This design was run with a modified .lib file in place of the original IHP SG13G2 PDK's. Gate delays, capacitances and power were changed (see the excerpt below), so these are not the results of the original IHP SG13G2. The PDK's .lef, .gds and wire RC files are unchanged.

### config.mk
export PLATFORM = ihp-sg13g2
export DESIGN_NAME = ifetch_burst_unit
export DESIGN_NICKNAME = d
export VERILOG_FILES = /design/src/rtl/ifetch_burst_unit.sv
export SDC_FILE = /design/constraint.sdc
export NUM_CORES = 2
export LEC_CHECK = 0
export ABC_AREA = 0
export BUFFER_PORTS_ARGS = -buffer_cell sg13g2_buf_2
export CAP_MARGIN = 15
export CORE_ASPECT_RATIO = 0.8
export CORE_MARGIN = 30
export CORE_UTILIZATION = 61
export CTS_CLUSTER_SIZE = 5
export DETAILED_ROUTE_END_ITERATION = 10
export LIB_FILES = /design/modified/sg13g2_stdcell_typ_1p20V_25C.lib
export PLACE_DENSITY = 0.88
export REMOVE_ABC_BUFFERS = 1
export SLEW_MARGIN = 20
export SYNTH_ARGS = -nofsm -noshare
export SYNTH_HDL_FRONTEND = slang
export SYNTH_SLANG_ARGS = --single-unit
### constraint.sdc
create_clock -name clk -period 2.2 [get_ports clk]
set_clock_uncertainty 0.15 [all_clocks]
set_input_delay 0 -clock clk [delete_from_list [all_inputs] [get_ports clk]]
set_output_delay 0 -clock clk [all_outputs]
set_load 0.02 [all_outputs]
### src/rtl/ifetch_burst_unit.sv
// Instruction-fetch front end: issues line-sized AXI4 INCR read bursts from
// the fetch PC, unpacks each beat into 32-bit words and queues them in an
// instruction FIFO that feeds decode. Handles PC redirect (with in-flight
// burst drain) and halts after a read-response error until redirected.
module ifetch_burst_unit #(
  parameter int ADDR_WIDTH  = 64,
  parameter int DATA_WIDTH  = 64,
  parameter int ID_WIDTH    = 13,
  parameter int AXI_ID      = 0,
  parameter int BURST_BEATS = 8,
  parameter int FIFO_DEPTH  = 16
) (
  input  logic                  clk,
  input  logic                  reset,
  input  logic [ADDR_WIDTH-1:0] entry,
  input  logic                  redirect_valid,
  input  logic [ADDR_WIDTH-1:0] redirect_pc,
  output logic [ID_WIDTH-1:0]   m_axi_arid,
  output logic [ADDR_WIDTH-1:0] m_axi_araddr,
  output logic [7:0]            m_axi_arlen,
  output logic [2:0]            m_axi_arsize,
  output logic [1:0]            m_axi_arburst,
  output logic                  m_axi_arvalid,
  input  logic                  m_axi_arready,
  input  logic [ID_WIDTH-1:0]   m_axi_rid,
  input  logic [DATA_WIDTH-1:0] m_axi_rdata,
  input  logic [1:0]            m_axi_rresp,
  input  logic                  m_axi_rlast,
  input  logic                  m_axi_rvalid,
  output logic                  m_axi_rready,
  output logic                  inst_valid,
  input  logic                  inst_ready,
  output logic [31:0]           inst_data,
  output logic [ADDR_WIDTH-1:0] inst_pc,
  output logic                  inst_err
);

  localparam int IPB        = DATA_WIDTH / 32;
  localparam int IPL        = IPB * BURST_BEATS;
  localparam int LINE_BYTES = IPL * 4;
  localparam int OFF_W      = $clog2(LINE_BYTES);
  localparam int BEAT_W     = (BURST_BEATS > 1) ? $clog2(BURST_BEATS) : 1;
  localparam int PTR_W      = (FIFO_DEPTH > 1) ? $clog2(FIFO_DEPTH) : 1;
  localparam int CNT_W      = $clog2(FIFO_DEPTH + 1);
  localparam logic [ADDR_WIDTH-1:0] LINE_MASK = ~ADDR_WIDTH'(LINE_BYTES - 1);
  localparam logic [ADDR_WIDTH-1:0] PC_MASK   = ~ADDR_WIDTH'(3);

  typedef enum logic [2:0] {IDLE, REQ, RECV, DRAIN, HALT} state_t;

  state_t                state, state_next;
  logic [ADDR_WIDTH-1:0] fetch_pc;
  logic [ADDR_WIDTH-1:0] req_addr;
  logic [BEAT_W-1:0]     beat_idx;
  logic                  redir_pend;
  logic                  halt_pend;

  logic [CNT_W-1:0]      count;
  logic [PTR_W-1:0]      wr_ptr, rd_ptr;
  logic [31:0]           mem_data [FIFO_DEPTH];
  logic [ADDR_WIDTH-1:0] mem_pc   [FIFO_DEPTH];
  logic                  mem_err  [FIFO_DEPTH];

  logic                  beat_err, rx_take, pop, can_issue;
  logic [OFF_W-1:0]      start_off;
  logic [IPB-1:0]        push_en;
  logic [PTR_W-1:0]      slot     [IPB];
  logic [OFF_W-1:0]      word_off [IPB];
  logic [CNT_W-1:0]      push_n;
  logic                  unused_rid;

  assign unused_rid    = ^m_axi_rid;

  assign m_axi_arid    = ID_WIDTH'(AXI_ID);
  assign m_axi_araddr  = req_addr;
  assign m_axi_arlen   = 8'(BURST_BEATS - 1);
  assign m_axi_arsize  = 3'($clog2(DATA_WIDTH / 8));
  assign m_axi_arburst = 2'b01;

  assign beat_err  = (m_axi_rresp != 2'b00);
  // A beat is kept only in RECV and only when no redirect arrives with it.
  assign rx_take   = (state == RECV) && m_axi_rvalid && !redirect_valid;
  assign start_off = fetch_pc[OFF_W-1:0];
  assign can_issue = (CNT_W'(FIFO_DEPTH) - count) >= CNT_W'(IPL);
  assign pop       = inst_valid && inst_ready;

  assign inst_valid = (count != '0);
  assign inst_data  = mem_data[rd_ptr];
  assign inst_pc    = mem_pc[rd_ptr];
  assign inst_err   = mem_err[rd_ptr];

  // Per-word keep mask and packed FIFO slot; dropped words only form a prefix.
  always_comb begin
    push_n = '0;
    for (int k = 0; k < IPB; k++) begin
      word_off[k] = OFF_W'((int'(beat_idx) * IPB + k) * 4);
      slot[k]     = PTR_W'(push_n);
      push_en[k]  = rx_take && (word_off[k] >= start_off);
      push_n      = push_n + CNT_W'(push_en[k]);
    end
  end

  // State register.
  always_ff @(posedge clk) begin
    if (reset) state <= IDLE;
    else       state <= state_next;
  end

  // Next-state and AXI handshake outputs.
  always_comb begin
    state_next    = state;
    m_axi_arvalid = 1'b0;
    m_axi_rready  = 1'b0;
    case (state)
      IDLE: begin
        if (!redirect_valid && can_issue) state_next = REQ;
      end
      REQ: begin
        m_axi_arvalid = 1'b1;
        if (m_axi_arready) state_next = (redirect_valid || redir_pend) ? DRAIN : RECV;
      end
      RECV: begin
        m_axi_rready = 1'b1;
        if (redirect_valid) begin
          state_next = (m_axi_rvalid && m_axi_rlast) ? IDLE : DRAIN;
        end else if (m_axi_rvalid) begin
          if (beat_err)         state_next = m_axi_rlast ? HALT : DRAIN;
          else if (m_axi_rlast) state_next = IDLE;
        end
      end
      DRAIN: begin
        m_axi_rready = 1'b1;
        if (m_axi_rvalid && m_axi_rlast)
          state_next = (halt_pend && !redirect_valid) ? HALT : IDLE;
      end
      HALT: begin
        if (redirect_valid) state_next = IDLE;
      end
      default: state_next = IDLE;
    endcase
  end

  // Fetch PC, pending redirect/halt flags and beat counter.
  always_ff @(posedge clk) begin
    if (reset) begin
      fetch_pc   <= entry & PC_MASK;
      redir_pend <= 1'b0;
      halt_pend  <= 1'b0;
      beat_idx   <= '0;
    end else begin
      if (redirect_valid)
        fetch_pc <= redirect_pc & PC_MASK;
      else if (rx_take && m_axi_rlast && !beat_err)
        fetch_pc <= req_addr + ADDR_WIDTH'(LINE_BYTES);

      if (state == REQ && m_axi_arready)       redir_pend <= 1'b0;
      else if (state == REQ && redirect_valid) redir_pend <= 1'b1;

      if (redirect_valid)                                halt_pend <= 1'b0;
      else if (rx_take && beat_err && !m_axi_rlast)      halt_pend <= 1'b1;
      else if (state == DRAIN && m_axi_rvalid && m_axi_rlast) halt_pend <= 1'b0;

      if (state == REQ && m_axi_arready) beat_idx <= '0;
      else if (rx_take)                  beat_idx <= beat_idx + BEAT_W'(1);
    end
  end

  // Line address captured at request time so AR stays stable across redirects.
  always_ff @(posedge clk) begin
    if (state == IDLE && state_next == REQ) req_addr <= fetch_pc & LINE_MASK;
  end

  // FIFO storage: up to IPB words written per accepted beat.
  always_ff @(posedge clk) begin
    for (int k = 0; k < IPB; k++) begin
      if (push_en[k]) begin
        mem_data[wr_ptr + slot[k]] <= m_axi_rdata[32*k +: 32];
        mem_pc[wr_ptr + slot[k]]   <= req_addr | ADDR_WIDTH'(word_off[k]);
        mem_err[wr_ptr + slot[k]]  <= beat_err;
      end
    end
  end

  // FIFO occupancy and pointers; a redirect flushes and wins over a pop.
  always_ff @(posedge clk) begin
    if (reset) begin
      count  <= '0;
      wr_ptr <= '0;
      rd_ptr <= '0;
    end else if (redirect_valid) begin
      count  <= '0;
      rd_ptr <= wr_ptr;
    end else begin
      count  <= count + push_n - CNT_W'(pop);
      wr_ptr <= wr_ptr + PTR_W'(push_n);
      if (pop) rd_ptr <= rd_ptr + PTR_W'(1);
    end
  end

endmodule
### ihp-sg13g2_excerpts/config.mk
# From ihp-sg13g2/config.mk (excerpt)
# The design's config.mk overrides what is set with ?=.
export DONT_USE_CELLS += \
sg13g2_lgcp_1 \
sg13g2_sighold \
sg13g2_slgcp_1 \
sg13g2_dfrbp_2
export IO_PLACER_V ?= Metal2
export IO_PLACER_H ?= Metal3
export MIN_ROUTING_LAYER    ?= Metal2
export MAX_ROUTING_LAYER    ?= Metal5
### ihp-sg13g2_excerpts/tech.lef
# From ihp-sg13g2/lef/sg13g2_tech.lef (excerpt)
LAYER Metal1
  TYPE ROUTING ;
  DIRECTION HORIZONTAL ;
  PITCH 0.42 ;
  WIDTH 0.16 ;
END Metal1
LAYER Metal2
  TYPE ROUTING ;
  DIRECTION VERTICAL ;
  PITCH 0.48 ;
  WIDTH 0.20 ;
END Metal2
LAYER Metal3
  TYPE ROUTING ;
  DIRECTION HORIZONTAL ;
  PITCH 0.42 ;
  WIDTH 0.20 ;
END Metal3
LAYER Metal4
  TYPE ROUTING ;
  DIRECTION VERTICAL ;
  PITCH 0.48 ;
  WIDTH 0.20 ;
END Metal4
LAYER Metal5
  TYPE ROUTING ;
  DIRECTION HORIZONTAL ;
  PITCH 0.42 ;
  WIDTH 0.20 ;
END Metal5
# From ihp-sg13g2/lef/sg13g2_stdcell.lef (excerpt)
SITE CoreSite
  CLASS CORE ;
  SIZE 0.48 BY 3.78 ;
END CoreSite
### ihp-sg13g2_excerpts/setRC.tcl
# From ihp-sg13g2/setRC.tcl (excerpt)
# Resistance in kohm and capacitance in pF, per um of wire. Final timing uses extracted values instead.
set_layer_rc -layer Metal2 -resistance 2.53519E-03 -capacitance 1.69121E-04
set_layer_rc -layer Metal3 -resistance 1.54329E-03 -capacitance 1.82832E-04
set_layer_rc -layer Metal4 -resistance 6.31424E-04 -capacitance 1.66454E-04
set_layer_rc -layer Metal5 -resistance 6.84051E-04 -capacitance 8.57431E-05
set_wire_rc -signal -resistance 2.07259E-03 -capacitance 1.73072E-04
set_wire_rc -clock -resistance 2.48603E-03 -capacitance 1.44812E-04
### ihp-sg13g2_excerpts/modified/cells.lib
/* modified .lib: these are not the original PDK's values */
/* An excerpt, not the whole library; the values are the modified ones that the flow read. Cells:
   for some kinds of gate, the type with the most instances after synthesis. Some cells of the worst
   setup path after layout are included. Delay tables are given for some arcs of that path, cut to
   the rows and columns near its slews and loads. Where several tables fit an arc's edges, the
   slowest sets its delay; tables that set no delay on this path are left out. Further tables are
   examples, with their first few index points only. Everything else is left out. */
/* /design/modified/sg13g2_stdcell_typ_1p20V_25C.lib (modified) */
library (sg13g2_stdcell_typ_1p20V_25C) {
  delay_model : table_lookup;
  capacitive_load_unit (1,pf);
  leakage_power_unit : "1pW";
  time_unit : "1ns";
  voltage_unit : "1V";
  nom_voltage : 1.2;
  power_lut_template (POWER_7x7ds1) {
    variable_1 : input_transition_time;
    variable_2 : total_output_net_capacitance;
  }
  lu_table_template (TIMING_DELAY_7x7ds1) {
    variable_1 : input_net_transition;
    variable_2 : total_output_net_capacitance;
  }
  power_lut_template (passive_POWER_7x1ds1) {
    variable_1 : input_transition_time;
  }
  cell (sg13g2_a21o_1) {
    area : 12.7008;
    pin (X) {
      direction : "output";
      function : "((A1*A2)+B1)";
      timing () {
        related_pin : "A2";
        timing_sense : positive_unate;
        timing_type : combinational;
        when : "!B1";
        cell_rise (TIMING_DELAY_7x7ds1) {
          index_1 ("0.0186, 0.0966, 0.174");
          index_2 ("0.001, 0.0234");
          values ( \
            "0.0906193, 0.166147", \
            "0.126165, 0.202147", \
            "0.152123, 0.229276" \
          );
        }
      }
    }
    pin (A1) {
      direction : "input";
      capacitance : 0.00399484;
    }
    pin (A2) {
      direction : "input";
      capacitance : 0.00412679;
    }
    pin (B1) {
      direction : "input";
      capacitance : 0.0038685;
    }
  }
  cell (sg13g2_a22oi_1) {
    area : 10.8486;
    cell_leakage_power : 354.106;
    pin (Y) {
      direction : "output";
      function : "!((A1*A2)+(B1*B2))";
    }
    pin (A1) {
      direction : "input";
      capacitance : 0.00456231;
    }
    pin (A2) {
      direction : "input";
      capacitance : 0.00455066;
    }
    pin (B1) {
      direction : "input";
      capacitance : 0.00446567;
    }
    pin (B2) {
      direction : "input";
      capacitance : 0.00443262;
    }
  }
  cell (sg13g2_and2_1) {
    area : 9.072;
    cell_leakage_power : 199.535;
    pin (X) {
      direction : "output";
      function : "(A*B)";
      timing () {
        related_pin : "A";
        timing_sense : positive_unate;
        timing_type : combinational;
        cell_rise (TIMING_DELAY_7x7ds1) {
          index_1 ("0.0186, 0.0966, 0.174");
          index_2 ("0.001, 0.0234, 0.039");
          values ( \
            "0.0430934, 0.0878033, 0.11621", \
            "0.0640167, 0.109359, 0.137717", \
            "0.0777472, 0.123627, 0.152131" \
          );
        }
      }
    }
    pin (A) {
      direction : "input";
      capacitance : 0.00269511;
    }
    pin (B) {
      direction : "input";
      capacitance : 0.00268829;
    }
  }
  cell (sg13g2_buf_1) {
    area : 7.2576;
    cell_leakage_power : 172.095;
    pin (X) {
      direction : "output";
      function : "A";
      timing () {
        related_pin : "A";
        timing_sense : positive_unate;
        timing_type : combinational;
        cell_rise (TIMING_DELAY_7x7ds1) {
          index_1 ("0.0186, 0.0966, 0.174");
          index_2 ("0.001, 0.0234, 0.039");
          values ( \
            "0.0482099, 0.111856, 0.154124", \
            "0.0804851, 0.144751, 0.187089", \
            "0.100674, 0.165656, 0.207913" \
          );
        }
      }
    }
    pin (A) {
      direction : "input";
      capacitance : 0.00346299;
    }
  }
  cell (sg13g2_dfrbpq_1) {
    area : 48.9888;
    cell_leakage_power : 1031.24;
    pin (Q) {
      direction : "output";
      function : "IQ";
      timing () {
        related_pin : "CLK";
        timing_sense : non_unate;
        timing_type : rising_edge;
        cell_rise (TIMING_DELAY_7x7ds1) {
          index_1 ("0.0186, 0.0966");
          index_2 ("0.108, 0.18");
          values ( \
            "0.396967, 0.570251", \
            "0.430012, 0.603407" \
          );
        }
      }
    }
    pin (CLK) {
      direction : "input";
      capacitance : 0.00360058;
      internal_power () {
        rise_power (passive_POWER_7x1ds1) {
          index_1 ("0.0186, 0.0966, 0.174");
          values ( \
            "0.0079537, 0.00767556, 0.00769457" \
          );
        }
      }
    }
    pin (D) {
      direction : "input";
      capacitance : 0.00184551;
    }
    pin (RESET_B) {
      direction : "input";
      capacitance : 0.00661266;
    }
    ff (IQ,IQN) {
      clear : "RESET_B'";
      clocked_on : "CLK";
      next_state : "D";
    }
  }
  cell (sg13g2_inv_1) {
    area : 5.4432;
    cell_leakage_power : 151.208;
    pin (Y) {
      direction : "output";
      function : "!(A)";
      timing () {
        related_pin : "A";
        timing_sense : negative_unate;
        timing_type : combinational;
        cell_rise (TIMING_DELAY_7x7ds1) {
          index_1 ("0.0186, 0.0966");
          index_2 ("0.001, 0.0234");
          values ( \
            "0.0178913, 0.0738603", \
            "0.0346551, 0.11082" \
          );
        }
      }
    }
    pin (A) {
      direction : "input";
      capacitance : 0.00338359;
    }
  }
  cell (sg13g2_mux2_1) {
    area : 18.144;
    cell_leakage_power : 571.506;
    pin (X) {
      direction : "output";
      function : "(!S*A0)+(S*A1)";
      timing () {
        related_pin : "A0";
        timing_sense : positive_unate;
        timing_type : combinational;
        cell_rise (TIMING_DELAY_7x7ds1) {
          index_1 ("0.0186, 0.0966, 0.174");
          index_2 ("0.001, 0.0234");
          values ( \
            "0.06221, 0.117818", \
            "0.0901744, 0.146045", \
            "0.109204, 0.165778" \
          );
        }
      }
      internal_power () {
        related_pin : "S";
        rise_power (POWER_7x7ds1) {
          index_1 ("0.0186, 0.0966");
          index_2 ("0.001, 0.0234, 0.039");
          values ( \
            "0.0115275, 0.0120109, 0.0120458", \
            "0.0114115, 0.0118703, 0.0119445" \
          );
        }
      }
    }
    pin (A0) {
      direction : "input";
      capacitance : 0.00328105;
    }
    pin (A1) {
      direction : "input";
      capacitance : 0.00340384;
    }
    pin (S) {
      direction : "input";
      capacitance : 0.00595937;
    }
  }
  cell (sg13g2_nand3_1) {
    area : 9.072;
    cell_leakage_power : 240.63;
    pin (Y) {
      direction : "output";
      function : "!(A*B*C)";
      timing () {
        related_pin : "A";
        timing_sense : negative_unate;
        timing_type : combinational;
        cell_fall (TIMING_DELAY_7x7ds1) {
          index_1 ("0.3294, 0.6408");
          index_2 ("0.0234, 0.039");
          values ( \
            "0.267638, 0.357867", \
            "0.345453, 0.453445" \
          );
        }
      }
      timing () {
        related_pin : "C";
        timing_sense : negative_unate;
        timing_type : combinational;
        cell_fall (TIMING_DELAY_7x7ds1) {
          index_1 ("0.3294, 0.6408");
          index_2 ("0.0234, 0.039, 0.0648");
          values ( \
            "0.254069, 0.340165, 0.475718", \
            "0.318518, 0.414889, 0.56084" \
          );
        }
      }
    }
    pin (A) {
      direction : "input";
      capacitance : 0.00322534;
    }
    pin (B) {
      direction : "input";
      capacitance : 0.00337063;
    }
    pin (C) {
      direction : "input";
      capacitance : 0.00333667;
    }
  }
  cell (sg13g2_nor2_1) {
    area : 7.2576;
    cell_leakage_power : 117.751;
    pin (Y) {
      direction : "output";
      function : "!(A+B)";
    }
    pin (A) {
      direction : "input";
      capacitance : 0.00462183;
    }
    pin (B) {
      direction : "input";
      capacitance : 0.00443697;
    }
  }
  cell (sg13g2_nor3_1) {
    area : 9.072;
    pin (Y) {
      direction : "output";
      function : "!(A+B+C)";
      timing () {
        related_pin : "C";
        timing_sense : negative_unate;
        timing_type : combinational;
        cell_rise (TIMING_DELAY_7x7ds1) {
          index_1 ("0.0966, 0.174, 0.3294, 0.6408");
          index_2 ("0.001, 0.0234, 0.039");
          values ( \
            "0.0831251, 0.296733, 0.439369", \
            "0.100254, 0.328273, 0.470583", \
            "0.124207, 0.390479, 0.537377", \
            "0.158789, 0.492173, 0.65915" \
          );
        }
      }
    }
    pin (A) {
      direction : "input";
      capacitance : 0.00457669;
    }
    pin (B) {
      direction : "input";
      capacitance : 0.00459384;
    }
    pin (C) {
      direction : "input";
      capacitance : 0.00440612;
    }
  }
  cell (sg13g2_nor4_1) {
    area : 10.8864;
    pin (Y) {
      direction : "output";
      function : "!(A+B+C+D)";
      timing () {
        related_pin : "C";
        timing_sense : negative_unate;
        timing_type : combinational;
        cell_rise (TIMING_DELAY_7x7ds1) {
          index_1 ("0.174, 0.3294");
          index_2 ("0.0234, 0.039, 0.0648");
          values ( \
            "0.431463, 0.622916, 0.939119", \
            "0.482813, 0.676166, 0.992357" \
          );
        }
      }
    }
    pin (A) {
      direction : "input";
      capacitance : 0.00453986;
    }
    pin (B) {
      direction : "input";
      capacitance : 0.00456456;
    }
    pin (C) {
      direction : "input";
      capacitance : 0.00451794;
    }
    pin (D) {
      direction : "input";
      capacitance : 0.00430554;
    }
  }
  cell (sg13g2_o21ai_1) {
    area : 9.072;
    cell_leakage_power : 325.465;
    pin (Y) {
      direction : "output";
      function : "!((A1+A2)*B1)";
      timing () {
        related_pin : "A1";
        timing_sense : negative_unate;
        timing_type : combinational;
        cell_rise (TIMING_DELAY_7x7ds1) {
          index_1 ("0.0186, 0.0966");
          index_2 ("0.001, 0.0234, 0.039");
          values ( \
            "0.051468, 0.172193, 0.254858", \
            "0.0734182, 0.197145, 0.280027" \
          );
        }
      }
      internal_power () {
        related_pin : "B1";
        rise_power (POWER_7x7ds1) {
          index_1 ("0.0186, 0.0966");
          index_2 ("0.001, 0.0234");
          values ( \
            "0.00144996, 0.00188966", \
            "0.00131865, 0.00168758" \
          );
        }
      }
    }
    pin (A1) {
      direction : "input";
      capacitance : 0.00401214;
    }
    pin (A2) {
      direction : "input";
      capacitance : 0.00397531;
    }
    pin (B1) {
      direction : "input";
      capacitance : 0.00381946;
    }
  }
  cell (sg13g2_or3_1) {
    area : 12.7008;
    cell_leakage_power : 195.077;
    pin (X) {
      direction : "output";
      function : "(A+B+C)";
      timing () {
        related_pin : "A";
        timing_sense : positive_unate;
        timing_type : combinational;
        cell_rise (TIMING_DELAY_7x7ds1) {
          index_1 ("0.0186, 0.0966, 0.174");
          index_2 ("0.001, 0.0234");
          values ( \
            "0.0432528, 0.088572", \
            "0.0706461, 0.11623", \
            "0.0892701, 0.135585" \
          );
        }
      }
    }
    pin (A) {
      direction : "input";
      capacitance : 0.00381352;
    }
    pin (B) {
      direction : "input";
      capacitance : 0.00371562;
    }
    pin (C) {
      direction : "input";
      capacitance : 0.00353253;
    }
  }
  cell (sg13g2_tiehi) {
    area : 7.2576;
    cell_leakage_power : 99.8737;
    pin (L_HI) {
      direction : "output";
      function : "1";
    }
  }
  cell (sg13g2_xnor2_1) {
    area : 14.5152;
    cell_leakage_power : 309.68;
    pin (Y) {
      direction : "output";
      function : "!(A^B)";
    }
    pin (A) {
      direction : "input";
      capacitance : 0.00832025;
    }
    pin (B) {
      direction : "input";
      capacitance : 0.0075307;
    }
  }
  cell (sg13g2_xor2_1) {
    area : 14.5152;
    pin (X) {
      direction : "output";
      function : "(A^B)";
      timing () {
        related_pin : "B";
        timing_sense : positive_unate;
        timing_type : combinational;
        when : "!A";
        cell_rise (TIMING_DELAY_7x7ds1) {
          index_1 ("0.0966, 0.174, 0.3294");
          index_2 ("0.001, 0.0234, 0.039");
          values ( \
            "0.0870643, 0.194206, 0.267696", \
            "0.104524, 0.211727, 0.285209", \
            "0.130301, 0.237768, 0.311425" \
          );
        }
      }
    }
    pin (A) {
      direction : "input";
      capacitance : 0.008503;
    }
    pin (B) {
      direction : "input";
      capacitance : 0.0076007;
    }
  }
}
The following results are with the modified .lib, not the original.
Use of the excerpt's cells after synthesis
instances and area
  cell                           number  total area (µm²)
  dfrbpq_1                       1665    81566.4
  mux2_1                         1111    20158.0
  o21ai_1                        620     5624.6
  buf_1                          469     3403.8
  nand3_1                        464     4209.4
  a22oi_1                        283     3070.2
  inv_1                          137     745.7
  nor2_1                         82      595.1
  xnor2_1                        36      522.5
  xor2_1                         29      420.9
  a21o_1                         27      342.9
  nor3_1                         23      208.7
  and2_1                         20      181.4
  nor4_1                         19      206.8
  or3_1                          9       114.3
  tiehi                          1       7.3
  types not in the excerpt (23)  1469    27422.8
  all cells                      6464    148800.9

Worst setup path after layout, arc by arc
Loads are pin plus wire capacitance. Wire resistance can move a delay away from a plain table lookup.

launch
  path type = reg-to-reg
  clock arrival at the launching flip-flop = 0.5029 ns

arcs
  cell      arc       transitions   wire delay to the input (ns)  input transition (ns)  load capacitance (pF)  arc delay (ns)  arrival at the output (ns)
  dfrbpq_1  CLK -> Q  rise -> rise  0.0000                        0.0243                 0.1143                 0.4112          0.9141
  nand3_1   A -> Y    rise -> fall  0.0056                        0.4036                 0.0261                 0.3021          1.2218
  nor4_1    C -> Y    fall -> rise  0.0010                        0.2470                 0.0253                 0.4789          1.7017
  nand3_1   C -> Y    rise -> fall  0.0007                        0.4955                 0.0270                 0.3094          2.0118
  nor3_1    C -> Y    fall -> rise  0.0007                        0.2396                 0.0190                 0.3062          2.3187
  xor2_1    B -> X    rise -> rise  0.0006                        0.3004                 0.0092                 0.1645          2.4838
  a21o_1    A2 -> X   rise -> rise  0.0001                        0.1002                 0.0084                 0.1526          2.6365

at the end point
  data arrival time = 2.6366 ns
  data required time = 2.4491 ns
  path slack = -0.1876 ns

The following results are with the modified .lib, not the original.
==> impl_metrics.tcl <==
set metrics [dict create \
    result_of_the_run "complete, but fails checks" \
    failed_checks "fanout limit, setup timing" \
    cp_slowest_cell "sg13g2_nor4_1" \
    dr_wl_metal4_um 126000 \
    grt-ovfl-total 0 \
    io-pin-count 404 \
    wl_metal3_um 202000 \
    place.port_buffers 352 \
    vias_per_cell 8.42 \
    clk_root_buffer_cell "sg13g2_buf_16" \
    avgSynthCellArea_sq_um 23.0 \
    cp_cell_sequence "nand3_1 -> nor4_1 -> nand3_1 -> nor3_1 -> xor2_1 -> a21o_1" \
    fmax_ghz 0.419 \
    setup_total_negative_slack_ns -7.72 \
    path_class "register to register" \
    placed_area_sq_um 168000 \
    synth.ff_latch_count 1665 \
    maxCapViolCount 0 \
    worstSetupStartpointType "register" \
    timing.critical_path.fanout_max 7 \
    ys_top_cells_by_count "sg13g2_dfrbpq_1, sg13g2_mux2_1, sg13g2_o21ai_1, sg13g2_buf_1, sg13g2_mux4_1" \
    cts_max_path_buffers 4 \
    wire_per_inst_um 58.5 \
    route.vias.total 82300 \
    cts_tree "built" \
    die_h_um 502 \
    dpl.hpwl_um 279000 \
    worst_hold_path_type "input pin to register" \
    nNetsFinal 9947 \
    worstSetupEndpointType "register" \
    p_leak_nw 9100 \
    finalCritPeriodShare 1.09 \
    initial_core_util 0.615 \
    hold-worst-slack_ns 0.0955 \
    worst_ep_arrival_ns 2.64 \
    cell_row_count 116 \
    timing.final.crit_period_ns 2.39 \
    number_of_antenna_violations_at_the_first_check_in_global_routing 0 \
    total_cts_buffers 414 \
    max_fanout_violation_count 1 \
    crit_required_ns 2.45 \
    slew_headroom 0.689 \
    remaining_drc_errors 0 \
    clock_tree.htree_level_count 6 \
    grt_start_max_net_pins 17 \
    remaining_number_of_nets_flagged_by_the_antenna_check_after_routing 0 \
    fp.dieArea_sq_um 307000 \
    timing.final.hold_violations 0 \
    worst_skew_pair.late_latency_ns 0.52 \
    power.ir.vdd_worst_v 0.0139 \
    cts_num_sinks 1665 \
    grt_pass1_vias 74700 \
    drt-metal2-wl_um 236000 \
    routed_wirelength_um 571000 \
    drive_above_1_share 0.139 \
    synth_area_sq_um 149000 \
    gp_routability_congestion 0.563 \
    min_delay_path_depth 4 \
    clk_transition_reported_paths_ns 0.02 \
    tap-cell-count 0 \
    max_slew_violation_count 0 \
    initialDrtViolationCount 13100 \
    synth_most_common_cell "sg13g2_dfrbpq_1" \
    synth_seq_area_share 0.548 \
    synth-warning-count 1 \
    worst_r2r_path_depth 6 \
    area_delta_synth_final_pct 32.3 \
    core_ar_sq_um 242000 \
    critical-path-top-cell-by-count "sg13g2_nand3_1" \
    finalInstanceArea_sq_um 197000 \
    grtUsageTotal 0.213 \
    max_stage_delay_ns 0.48 \
    grt_setup_unrepaired "true" \
    postLayoutSetupSlackWorst_ns -0.188 \
    power_dens_cells_nw_per_um2 459 \
    synth.lib_cells_used.distinct 39 \
    detailed_routing_iteration_count_for_the_pre_antenna_repair_pass 5 \
    die_w_um 612 \
    max_slew.worst_pin.slew_ns 0.779 \
    syn_inst 6464 \
    synth.area.top_cells "sg13g2_dfrbpq_1, sg13g2_mux2_1, sg13g2_mux4_1" \
    post-synth-top-area-cell "sg13g2_dfrbpq_1" \
    setup_viol 204 \
    synth_top_area_frac 0.548 \
    grt_pass1_wl_um 731000 \
    synth-main-ff-cell "sg13g2_dfrbpq_1" \
]
[layout by cell type, fill, tap and decap left out, types with 419 or more instances in the layout]
master / count
sg13g2_nand2_1: 419
sg13g2_buf_1: 692
sg13g2_nand3_1: 464
sg13g2_tiehi: 1671
sg13g2_dfrbpq_1: 1660
sg13g2_dlygate4sd3_1: 435
sg13g2_buf_2: 591
sg13g2_o21ai_1: 620
sg13g2_mux2_1: 1111
sg13g2_buf_16: 459
sg13g2_mux4_1: 465
[cell families after synthesis]
family / share of synthesized area
xor gates and xnor gates: 0.00634
DFF: 0.548
and+or+nand+nor: 0.0662
AOI/OAI and AO/OA: 0.0684
buffers and inverters: 0.0562
muxes: 0.255
other: 0.0000975
[final timing paths]
kind	from	slack, ns	end
worst max-delay path	m_axi_araddr[46]	-0.19	fetch_pc[56]
worst min-delay path	m_axi_rdata[55]	0.1	mem_data[0][23]
worst max register to register	m_axi_araddr[46]	-0.19	fetch_pc[56]
worst min register to register	mem_pc[5][42]	0.1	mem_pc[5][42]
[area by class of cell]
cell class	count	area, sq um
Clock buffer	453	20500
Inverter	139	760
Timing Repair Buffer	1979	22500
Tie cell	1699	12300
Fill cell	6253	45000
Antenna cell	1	5.44
Sequential cell	1665	81600
Multi-Input combinational cell	3835	59100
[where the power goes]
group | switching [mW] | internal [mW] | total (mW)
logic | 4.80 | 2.42 | 7.22
clock network | 17.5 | 34.4 | 52.0
registers | 0.893 | 30.3 | 31.2
total | 23.2 | 67.1 | 90.4
[stage by stage]
step | setup slack (ns) | utilization | total power, mW | cells
final | -0.188 | 0.814 | 90.4 | 9771
after global routing | -0.143 | 0.814 | 90.9 | 9770
after CTS | 0.00121 | 0.810 | 87.5 | 9724
after detailed placement | -0.551 | 0.694 | 36.6 | 8815
after global placement | -0.576 | 0.694 | 36.4 | 8815
after floorplan | -9.02 | - | 34.1 | 7338
[sequential cells by signal, summed over array words and instances, names as in the netlist, 3 cells and up, named ones only]
signal / flops
rd_ptr: 4
mem_err: 16
mem_pc: 992
beat_idx: 3
m_axi_araddr: 58
wr_ptr: 4
state: 3
mem_data: 512
fetch_pc: 62
count: 5
[repair_timing]
item,CTS,global route
cloned,0,0
pin swaps,11,23
hold endpoints to repair,617,9
setup buffers,30,39
gates resized for setup,45,89
setup endpoints to repair,755,440
hold buffers,426,9
[worst max-delay path, delay by kind of cell (launching register included)]
| kind | cells | cell delay (ns) |
|---|---|---|
| AOI/OAI and AO/OA | 1 | 0.15 |
| xor gates and xnor gates | 1 | 0.16 |
| DFF | 1 | 0.41 |
| and+or+nand+nor | 4 | 1.40 |
[layer usage]
metal	vias up	part of all wire	GRT usage
Metal4	917	0.22	0.0817
Metal2	39500	0.41	0.519
Metal3	11500	0.35	0.280
Metal5	-	0.013	0.00378
Metal1	30300	-	-
No activity file was read; power rests on OpenSTA's default activity.
